==> config.mk <==
export PLATFORM = asap7
export DESIGN_NAME = bnn_binarize_pack
export DESIGN_NICKNAME = d
export VERILOG_FILES = /design/src/rtl/bnn_binarize_pack.sv
export SDC_FILE = /design/constraint.sdc
export NUM_CORES = 1
export LEC_CHECK = 0
export BUFFER_PORTS_ARGS = -buffer_cell BUFx2_ASAP7_75t_R
export CAP_MARGIN = 20
export CORE_UTILIZATION = 50
export CORNER = TC
export DETAILED_ROUTE_END_ITERATION = 7
export PLACE_DENSITY = 0.72
export SYNTH_ARGS = -nofsm -noshare
export SYNTH_HDL_FRONTEND = slang
export SYNTH_SLANG_ARGS = --single-unit
==> constraint.sdc <==
# times in ps, capacitances in fF
create_clock -name clk -period 460 [get_ports clk]
set_input_delay 23 -clock clk [delete_from_list [all_inputs] [get_ports clk]]
set_output_delay 23 -clock clk [all_outputs]
set_load 0.5 [all_outputs]
==> src/rtl/bnn_binarize_pack.sv <==
// BNN neuron back end: accumulates NCHUNK popcounts per neuron, thresholds each sum to a
// sign bit and packs VWIDTH sign bits into one vector handed downstream with valid/ready.
module bnn_binarize_pack #(
    parameter int VWIDTH = 8,
    parameter int CWIDTH = 4,
    parameter int NCHUNK = 4,
    parameter int AWIDTH = 6
) (
    input  logic              clk,
    input  logic              rst,
    input  logic [CWIDTH-1:0] cnt_i,
    input  logic              cnt_valid,
    output logic              cnt_ready,
    input  logic [AWIDTH-1:0] thr_i,
    output logic [VWIDTH-1:0] vec_o,
    output logic              vec_valid,
    input  logic              vec_ready
);

    localparam int CTR_W = (NCHUNK > 1) ? $clog2(NCHUNK) : 1;
    localparam int IDX_W = (VWIDTH > 1) ? $clog2(VWIDTH) : 1;
    localparam logic [CTR_W-1:0] CTR_LAST = CTR_W'(NCHUNK - 1);
    localparam logic [IDX_W-1:0] IDX_LAST = IDX_W'(VWIDTH - 1);

    typedef enum logic {
        ST_ACC  = 1'b0,
        ST_FULL = 1'b1
    } state_t;

    state_t              state_q, state_d;
    logic [AWIDTH-1:0]   acc_q, acc_d;
    logic [CTR_W-1:0]    ctr_q, ctr_d;
    logic [IDX_W-1:0]    idx_q, idx_d;
    logic [VWIDTH-1:0]   pack_q, pack_d;
    logic [VWIDTH-1:0]   vec_q, vec_d;

    logic                accept;
    logic [AWIDTH:0]     sum;
    logic                sign_bit;
    logic [VWIDTH-1:0]   pack_with_bit;

    // Ready is forced low during reset so no chunk is taken while state is being cleared.
    assign cnt_ready = (state_q == ST_ACC) && !rst;
    assign vec_valid = (state_q == ST_FULL);
    assign vec_o     = vec_q;

    always_comb begin
        state_d       = state_q;
        acc_d         = acc_q;
        ctr_d         = ctr_q;
        idx_d         = idx_q;
        pack_d        = pack_q;
        vec_d         = vec_q;
        accept        = cnt_valid && cnt_ready;
        // One extra bit so an out-of-range count still compares correctly against thr_i.
        sum           = {1'b0, acc_q} + (AWIDTH + 1)'(cnt_i);
        sign_bit      = (sum >= {1'b0, thr_i});
        pack_with_bit = pack_q;
        pack_with_bit[idx_q] = sign_bit;

        case (state_q)
            ST_ACC: begin
                if (accept) begin
                    if (ctr_q == CTR_LAST) begin
                        acc_d = '0;
                        ctr_d = '0;
                        if (idx_q == IDX_LAST) begin
                            vec_d   = pack_with_bit;
                            pack_d  = '0;
                            idx_d   = '0;
                            state_d = ST_FULL;
                        end else begin
                            pack_d = pack_with_bit;
                            idx_d  = idx_q + IDX_W'(1);
                        end
                    end else begin
                        acc_d = sum[AWIDTH-1:0];
                        ctr_d = ctr_q + CTR_W'(1);
                    end
                end
            end
            ST_FULL: begin
                if (vec_ready) begin
                    state_d = ST_ACC;
                end
            end
            default: state_d = ST_ACC;
        endcase
    end

    always_ff @(posedge clk) begin
        if (rst) begin
            state_q <= ST_ACC;
            acc_q   <= '0;
            ctr_q   <= '0;
            idx_q   <= '0;
            pack_q  <= '0;
            vec_q   <= '0;
        end else begin
            state_q <= state_d;
            acc_q   <= acc_d;
            ctr_q   <= ctr_d;
            idx_q   <= idx_d;
            pack_q  <= pack_d;
            vec_q   <= vec_d;
        end
    end

endmodule

==> results of run 1 <==
-- per-layer routing --
layer	up-vias	part of all wire (%)	track usage [%]
M7	-	0	0
M6	0	0	0
M5	0	4.4	2.53
M4	18	5.9	1.73
M3	63	47	13.3
M2	888	42	14.2
M1	687	-	-
-- path summary, 6_finish.rpt --
path                            endpoint                   start  slack [ps]
setup / recovery  pack_q[6]$_SDFFE_PP0P_   acc_q[0]$_SDFFE_PP0P_          62
hold / removal     acc_q[5]$_SDFFE_PP0P_                     rst           2
setup reg to reg  pack_q[6]$_SDFFE_PP0P_   acc_q[0]$_SDFFE_PP0P_          62
hold reg to reg    vec_o[3]$_SDFFE_PP0P_  pack_q[3]$_SDFFE_PP0P_          46
-- cell families (layout without fill, tap and decap cells) --
family | count (synthesis) | in the layout
compound gates | 44 | 44
xor+xnor | 8 | 8
fa+ha+maj | 4 | 4
buf+inv | 43 | 64
flops | 27 | 27
simple gates | 65 | 65
-- worst min-delay path: stages --
cell and delay (ps):
BUFx2 13, BUFx2 27, AOI21x1 12
-- where the power goes --
| group | switching, mW | internal, mW | leakage, nW |
|---|---|---|---|
| Clock | 0.0224 | 0.0283 | 0.921 |
| Combinational | 0.0136 | 0.0128 | 15.8 |
| Sequential | 0.00170 | 0.0703 | 5.93 |
-- final cells by class --
type / instances / area share (%)
Timing Repair Buffer: 25 / 6.70
Clock buffer: 4 / 2.41
Multi-Input combinational cell: 121 / 50.7
Inverter: 35 / 5.89
Sequential cell: 27 / 28.9
Tap cell: 50 / 5.36
-- layout by cell type (no fill, tap or decap), types with 6 or more instances in the layout --
master,Yosys,routed
DFFHQNx1,27,27
NOR2x1,10,10
NAND2x1,14,14
AO21x1,6,6
BUFx2,6,28
AND3x1,14,14
INVx1,32,32
AO32x1,8,8
OR3x1,10,10
AND2x2,7,7
OR2x2,6,6
-- cells in the mapped netlist, drive strengths merged --
cell    count
OR2         6
OA222       1
OAI21       3
AO211       1
MAJ         3
NOR2       10
AO222       1
NAND2      14
AND3       14
AOI211      1
OA31        1
AO22        3
NAND3       1
AO32        9
XOR2        2
INV        35
FA          1
OR4         1
BUF         8
AO21        6
OAI22       5
XNOR2       6
AOI22       1
AND4        2
OA21        4
AOI21       2
DFFHQN     27
OA211       1
AO31        5
OR3        10
AND2        7
-- flip-flops by register name (all words and copies together), names as in the netlist --
signal and count:
pack_q 7, ctr_q 2, acc_q 6, idx_q 3, vec_o 8, vec_valid 1
-- through the flow --
stage / cells / area (µm²) / setup slack [ps] / power (mW)
after CTS: 262 / 27.2 / 65.4 / 0.150
after global placement: 256 / 26.4 / 74.9 / 0.101
after detailed placement: 256 / 26.4 / 67.6 / 0.101
final: 262 / 27.2 / 62.4 / 0.149
after global routing: 262 / 27.2 / 50.9 / 0.153
after floorplan: 191 / 24.0 / 84.3 / 0.0988
==> impl_results.md, run 1 <==
* Run status: completed
* Count of final hold-check violations at 0
* Fraction of the mapped netlist area in adder cells at under 10%
* Share of final-layout standard cells stronger than drive strength 1 at 33.0%
* Max stage delay cell, worst path: DFFHQNx1
* Synthesized netlist cell count at 191
* Kind of critical path: reg -> reg
* Sequential share of the synthesized area at 32.8%
* Die extent in x at around 8.9 µm
* Critical path arrival at 439 ps
* Initial drt markers at 40
* Hold-critical path depth at 3
* Unrepaired setup endpoints after global routing: no
* Post-Syn Area at 24.0 µm²
* CTS HTree Levels at 1
* Slowest Stage Delay on Critical Path at between 60 and 70 ps
* Wire length per cell at 1.55 µm
* PD cells at 5480 mW/mm²
* Worst relative slew slack at 66.1%
* Critical path fanouts, max at 8
* Core outline area at about 46 µm²
* Top-Level Pins at 24
* Ant diodes at 0
* Final-layout setup total negative slack at 0 ps
* Global placement routability congestion at 0.488
* Top area cells in the synthesized netlist: DFFHQNx1 33%, INVx1 5.8%, AND3x1 5.1%
* Post-route M2 wirelength at approximately 170 µm
* Wire length reported by the detailed router at between 400 and 500 µm
* Total of max-cap violations at 0
* Drt pass-1 iters at 4
* Post-route ant nets at 0
* # setup viols final at 0
* M4 routed WL at 24 µm
* Area of all sequential standard cells at 7.87 µm²
* Max Clock Freq at 2520 MHz
* Tot GR Track Use at 6.53%
* Worst R2R Path Depth at 10
* Type of element capturing the critical path: flop
* Post-DP HPWL at 322 µm
* Synth unique cells at 36
* Num CTS Buffers at 3
* Die area at around 80 µm²
* Clock network latency to the later pin of the worst-skew pair at around 53 ps
* Sort of element at the start of the critical path: flop
* Pins Over Slew Limit at 0
* Largest family of logic cells by synthesized area: compound AO/OA/AOI/OAI gates
* Minimum clock period at 398 ps
* Share of the clock period used by the worst path at roughly 86%
* Synthesized netlist net count at 206
* Clock Sink Count at 27
* DR WL M3 at around 190 µm
* Row count at 25
* Fraction of synthesized cell area taken by the top area cell type at between 30 and 40%
* Area fraction in and, or, nand and nor cells after synthesis at 24.2%
* Clock edge transition at the registers on the reported setup and hold paths at between 40 and 50 ps
* DRC Markers at 0
* Starting Density at 51.9%
* Chain of cells forming the critical path: INVx1, NAND2x1, FAx1, XNOR2x1, XNOR2x2, AO22x1, AO32x1, AOI211x1, OA31x2, AO32x2
* Vias at ~1700
* Layout overhead on the synthesized area at 13.4%
* Worst hold path class: in -> reg
* Synthesized-area fraction occupied by ao, oa, aoi and oai cells at 25.4%
* Via count of the first global-routing pass at roughly 1600
* Leakage power of the design at 22.7 nW
* Most area-hungry cell type in the Yosys netlist: DFFHQNx1
* Post-cts sizing count at 0
* Share of the core filled with cells in the final layout at 58.8%
* NumNets Final at approximately 230
* Count of buffers from port buffering at 23
* Aggregate global routing overflow at 0
* Maximum number of pins on one net before global-route repair at 17
* WP data required at roughly 500 ps
* Final-layout worst hold slack at 2.00 ps
* Final setup skew at 4.94 ps
* Slew of the pin with the lowest slew margin at 108 ps
* Maximum count of clock buffers along a single path at 2
* XOR/XNOR share of the synthesized area at 5.40%
* Flops & latches, synth at 27
* Die height at 8.93 µm
* Warnings, synthesis at 1
* WP buf/inv at 1
* Cell class contributing the biggest share of worst-path delay: compound AO/OA/AOI/OAI gates
* Global-route wire length before repair at 682 µm
* Mean cell area of the mapped netlist at approximately 0.13 µm²
* Multi-input combinational cell area at 13.8 µm²
* Detailed-route vias per instance at 6.32
* Hold buffers post-CTS at 2
* Peak supply drop at 1760 µV
* CTS tree: built
* Setup Fix Bufs, Post-CTS at 0
* Critical path depth at 10
* Root buffer cell: BUFx2
* Fillers at 259
No activity file was read; power rests on OpenSTA's default activity.
==> run 2, diff against run 1 <==
Settings changed: PLACE_DENSITY 0.72 to default, PLACE_DENSITY_LB_ADDON from default to 0.05.
==> run 2 against run 1 <==
Count of clock-buffer cells in the layout is the same. Sequential power is essentially flat. Clock power shrank 43%. Combinational power is essentially flat. Critical endpoint unchanged. Critical path depth is the same.
==> impl_results.md, run 2 (synthesized netlist as in run 1, its figures left out) <==
* Run status: completed
* DRC Markers at 0
* Fillers at 276
* Share of the clock period used by the worst path at 86.0%
* Total design power at 127 µW
* Setup Fix Bufs, Post-CTS at 0
* # setup viols final at 0
* Minimum clock period at around 400 ps
* Share of final-layout standard cells stronger than drive strength 1 at between 30% and 40%
* Maximum number of pins on one net before global-route repair at 17
* NumNets Final at 228
* Row count at 25
* CTS tree: built
* Worst Setup Slack post-DPL at 69.0 ps
* Worst R2R Path Depth at 10
* Commonest cells after routing, fill and taps aside: 32 x INVx1, 29 x BUFx2, 27 x DFFHQNx1
* Pins Over Slew Limit at 0
* Die area at 79.7 µm²
* Root buffer cell: BUFx2
* Slew of the pin with the lowest slew margin at 109 ps
* DR WL M3 at around 190 µm
* Area post-placement at 26.4 µm²
* Kind of critical path: reg -> reg
* Max Clock Freq at 2530 MHz
* Wire length per cell at 1.58 µm
* Final std cell area, no fill at around 27 µm²
* Maximum count of clock buffers along a single path at 2
* Leading cell type in the layout, fill and taps excluded: INVx1
* Core outline area at 46.3 µm²
* Count of buffers from port buffering at 23
* Initial drt markers at slightly below 70
* Aggregate global routing overflow at 0
* Area of all sequential standard cells at 7.87 µm²
* Clock Sink Count at 27
* Flip-flop count of the largest register after layout at 8
* Hold-critical path depth at 3
* Drt pass-1 iters at 3
* Num CTS Buffers at 3
* Starting Density at 51.9%
* Post-DP HPWL at 320 µm
* CTS HTree Levels at 1
* Die height at 8.93 µm
* Worst hold path class: in -> reg
* Global placement routability congestion at ~0.5
* Worst relative slew slack at approximately 66%
* Top-Level Pins at 24
* Worst-case setup margin in the final layout at 64.5 ps
* Post-route ant nets at 0
* Critical path arrival at 448 ps
* Unrepaired setup endpoints after global routing: no
* PD cells at 4750 mW/mm²
* WP data required at 512 ps
* Final setup skew at between 4 and 5 ps
* Multi-input combinational cell area at 13.8 µm²
* Peak supply drop at 1270 µV
* Post-route M2 wirelength at around 180 µm
* Die extent in x at 8.93 µm
* Vias at 1681
* Total of max-cap violations at 0
* Via count of the first global-routing pass at 1535
* Sort of element at the start of the critical path: flop
* Detailed-route vias per instance at between 6 and 7
* Clock network latency to the later pin of the worst-skew pair at approximately 51 ps
* M4 routed WL at 34 µm
* Clock edge transition at the registers on the reported setup and hold paths at 44 ps
* Final-layout setup total negative slack at 0 ps
* Layout overhead on the synthesized area at 11.8%
* Post-cts sizing count at 0
* Tot GR Track Use at ~6.7%
* Type of element capturing the critical path: flop
* Global-route wire length before repair at 682 µm
* Leakage power of the design at around 22 nW
* Critical path fanouts, max at 8
* Wire length reported by the detailed router at 414 µm
* Ant diodes at 0
* Count of final hold-check violations at 0
==> run 2: changes by cell type in the layout (fill, tap and decap cells not counted) <==
cell,previous run,this run
BUFx2,28,29
BUFx24,1,0
==> run 2: worst paths after layout <==
check                         start                     end  slack [ps]
max reg2reg   acc_q[0]$_SDFFE_PP0P_  pack_q[6]$_SDFFE_PP0P_          65
max           acc_q[0]$_SDFFE_PP0P_  pack_q[6]$_SDFFE_PP0P_          65
min reg2reg  pack_q[3]$_SDFFE_PP0P_   vec_o[3]$_SDFFE_PP0P_          50
min                             rst   acc_q[0]$_SDFFE_PP0P_           6
==> run 2: stage by stage <==
stage / instances / util (%) / hold slack, ps
after global routing: 262 / 58.0 / 5.19
after floorplan: 191 / - / 40.1
final: 262 / 58.0 / 5.75
after detailed placement: 256 / 57.1 / 52.2
after global placement: 256 / 57.1 / 51.1
after CTS: 262 / 58.0 / 4.75
==> run 2: routing by layer <==
metal / part of all wire (%) / up-vias / track usage [%]
M7: 0 / - / 0
M6: 0 / 0 / 0
M5: 3.6 / 0 / 2.25
M4: 8.2 / 18 / 2.41
M3: 45 / 71 / 12.0
M2: 42 / 905 / 16.2
M1: - / 687 / -
==> run 2: critical path: stages, from the launching register on <==
cell,delay [ps]
DFFHQNx1,67
INVx1,27
NAND2x1,16
FAx1,34
INVx1,19
MAJx2,32
MAJx2,32
XNOR2x2,31
MAJx2,32
OR3x1,54
AO32x2,49
==> run 2: cell type report <==
type	instances	area share, %
Clock buffer	4	1.09
Inverter	35	5.97
Multi-Input combinational cell	121	51.4
Sequential cell	27	29.3
Tap cell	50	5.43
Timing Repair Buffer	25	6.79
==> run 2: power by group <==
group | switching (mW) | internal (mW) | leakage (nW) | total [mW]
clock network | 0.0200 | 0.00892 | 0.273 | 0.0289
logic | 0.0137 | 0.0128 | 15.8 | 0.0265
registers | 0.00167 | 0.0703 | 5.93 | 0.0720
total | 0.0353 | 0.0921 | 22.0 | 0.127
==> run 2: timing repair <==
action	in CTS	in global routing
hold buffers	2	0
endpoints found under the setup margin	0	0
hold endpoints to repair	4	0
==> run 3, diff against run 2 <==
Settings changed: CTS_BUF_LIST from default to BUFx4_ASAP7_75t_R BUFx8_ASAP7_75t_R, REMOVE_ABC_BUFFERS from default to 1.
==> run 3 against run 2 <==
Register-to-register slack got worse by 2 ps. Utilization grew 0.22 points. First-iteration DRC count down 29%. Critical endpoint unchanged. Critical path type unchanged. Largest cell class unchanged. Sequential share of layout area shrank 0.11 points.
==> impl_results.md, run 3 (synthesized netlist as in run 1, its figures left out) <==
* Count of buffers from port buffering at 23
* CTS HTree Levels at 1
* Leakage power of the design at 22.2 nW
* Wire length per cell at 1.54 µm
* Count of final hold-check violations at 0
* Kind of critical path: reg -> reg
* Critical path arrival at 452 ps
* Leading cell type in the layout, fill and taps excluded: INVx1
* Maximum count of clock buffers along a single path at 2
* Peak supply drop at 1240 µV
* Die extent in x at 8.93 µm
* Worst hold path class: in -> reg
* Worst relative slew slack at 66.7%
* Share of the core filled with cells in the final layout at 58.2%
* # setup viols final at 0
* Final setup skew at 3.46 ps
* Row count at 25
* Initial drt markers at 48
* Total design power at 134 µW
* Run status: completed
* Root buffer cell: BUFx4
* Unrepaired setup endpoints after global routing: no
* Global placement routability congestion at roughly 0.50
* Final-layout setup total negative slack at 0 ps
* Post-DP HPWL at 316 µm
* CTS tree: built
* Pins Over Slew Limit at 0
* Area post-placement at 26.4 µm²
* Setup Fix Bufs, Post-CTS at 0
* Global-route wire length before repair at 706 µm
* Clock edge transition at the registers on the reported setup and hold paths at 30 ps
* Start point of the worst min-delay path: rst
* Peak-usage layer in the global routing report: M2
* Die height at 8.93 µm
* Vias at 1668
* PD cells at 4980 mW/mm²
* Maximum number of pins on one net before global-route repair at 17
* Global routing M3 resource utilization at 12.7%
* Via count of the first global-routing pass at 1600
* Most used cell along the critical path: MAJx2
* NumNets Final at 228
* Clock network latency to the later pin of the worst-skew pair at 56 ps
* Post-cts sizing count at 0
* Num CTS Buffers at 3
* Ant diodes at 0
* Drt pass-1 iters at 3
* Share of the clock period used by the worst path at slightly below 90%
* Core outline area at 46.3 µm²
* Commonest cells after routing, fill and taps aside: 32 x INVx1, 27 x DFFHQNx1, 25 x BUFx2
* Slew of the pin with the lowest slew margin at 107 ps
* Worst R2R Path Depth at 10
* Tot GR Track Use at 6.86%
* DRC Markers at 0
* Wire length reported by the detailed router at 404 µm
* Worst flop-to-flop path endpoint: pack_q[6]$_SDFFE_PP0P_
* Type of element capturing the critical path: flop
* Sort of element at the start of the critical path: flop
* Critical path fanouts, max at 8
* Starting Density at 51.9%
* Clock Sink Count at 27
* Share of final-layout standard cells stronger than drive strength 1 at 33.0%
* WP data required at 514 ps
* M4 GRT Util at 2.20%
* Cell class contributing the biggest share of worst-path delay: adder cells
* Post-route ant nets at 0
* Slowest Stage Delay on Critical Path at 64 ps
* Minimum clock period at ~400 ps
* Hold-critical path endpoint: acc_q[0]$_SDFFE_PP0P_
* Max stage delay cell, worst path: DFFHQNx1
* Hold-critical path depth at 3
* WP buf/inv at 2
* Total of max-cap violations at 0
* Final std cell area, no fill at about 27 µm²
* Die area at 79.7 µm²
* Top-Level Pins at 24
* Flip-flop count of the largest register after layout at 8
* Chain of cells forming the critical path: INVx1, NAND2x1, FAx1, INVx1, MAJx2, MAJx2, XNOR2x2, MAJx2, OR3x1, AO32x2
* Max Clock Freq at about 2500 MHz
* RR Startpoint: acc_q[0]$_SDFFE_PP0P_
* Aggregate global routing overflow at 0
* Detailed-route vias per instance at 6.37
* Flop-to-flop setup slack at 62 ps
* Global routing M2 resource utilization at between 10% and 20%
* Layout overhead on the synthesized area at 12.3%
-- run 3: changes by cell type in the layout (fill, tap and decap cells not counted) --
cell,delta
BUFx4,+3
INVx4,+1
BUFx2,-4
-- run 3: what timing repair did --
action                                  in CTS  in global routing
hold buffers                                 2                  0
hold endpoints to repair                     4                  0
endpoints found under the setup margin       0                  0
-- run 3: cell type report --
type,instances,area [µm²]
fill,264,19.3
timing repair buffer,25,1.82
clock inverter,1,0.0875
inverter,35,1.60
sequential,27,7.87
multi-input combinational,121,13.8
clock buffer,3,0.306
tap,50,1.46
-- run 3: how the worst max path moves through the flow --
stage / from / end / depth (start not counted)
2_1_floorplan: acc_q[0]$_SDFFE_PP0P_ / pack_q[6]$_SDFFE_PP0P_ / 10
3_3_place_gp: acc_q[0]$_SDFFE_PP0P_ / pack_q[6]$_SDFFE_PP0P_ / 10
3_5_place_dp: acc_q[0]$_SDFFE_PP0P_ / pack_q[6]$_SDFFE_PP0P_ / 10
4_1_cts: acc_q[0]$_SDFFE_PP0P_ / pack_q[6]$_SDFFE_PP0P_ / 10
5_1_grt: acc_q[0]$_SDFFE_PP0P_ / pack_q[6]$_SDFFE_PP0P_ / 10
6_report: acc_q[0]$_SDFFE_PP0P_ / pack_q[6]$_SDFFE_PP0P_ / 10
-- run 3: metrics by stage --
| step | instances | setup WS [ps] | hold slack [ps] |
|---|---|---|---|
| CTS | 262 | 62.1 | 3.25 |
| detailed placement | 256 | 65.2 | 52.3 |
| finish | 262 | 62.3 | 3.72 |
| global placement | 256 | 74.5 | 51.1 |
| floorplan | 183 | 84.1 | 17.7 |
| global route | 262 | 48.8 | 4.41 |
-- run 3: tightest hold or removal path: cells and delay by family --
kind,cells,cell delay [ps]
compound gates,1,12
buf+inv,2,40
-- run 3: power by group --
part | switching [mW] | internal (mW)
Sequential | 0.00169 | 0.0705
Combinational | 0.0135 | 0.0128
Clock | 0.0226 | 0.0130
Total | 0.0378 | 0.0964
-- run 3: per-layer routing --
metal / routed length (µm) / vias to the layer above
M1: - / 687
M2: 179 / 879
M3: 179 / 84
M4: 31 / 18
M5: 13 / 0
M6: 0 / 0
M7: 0 / -
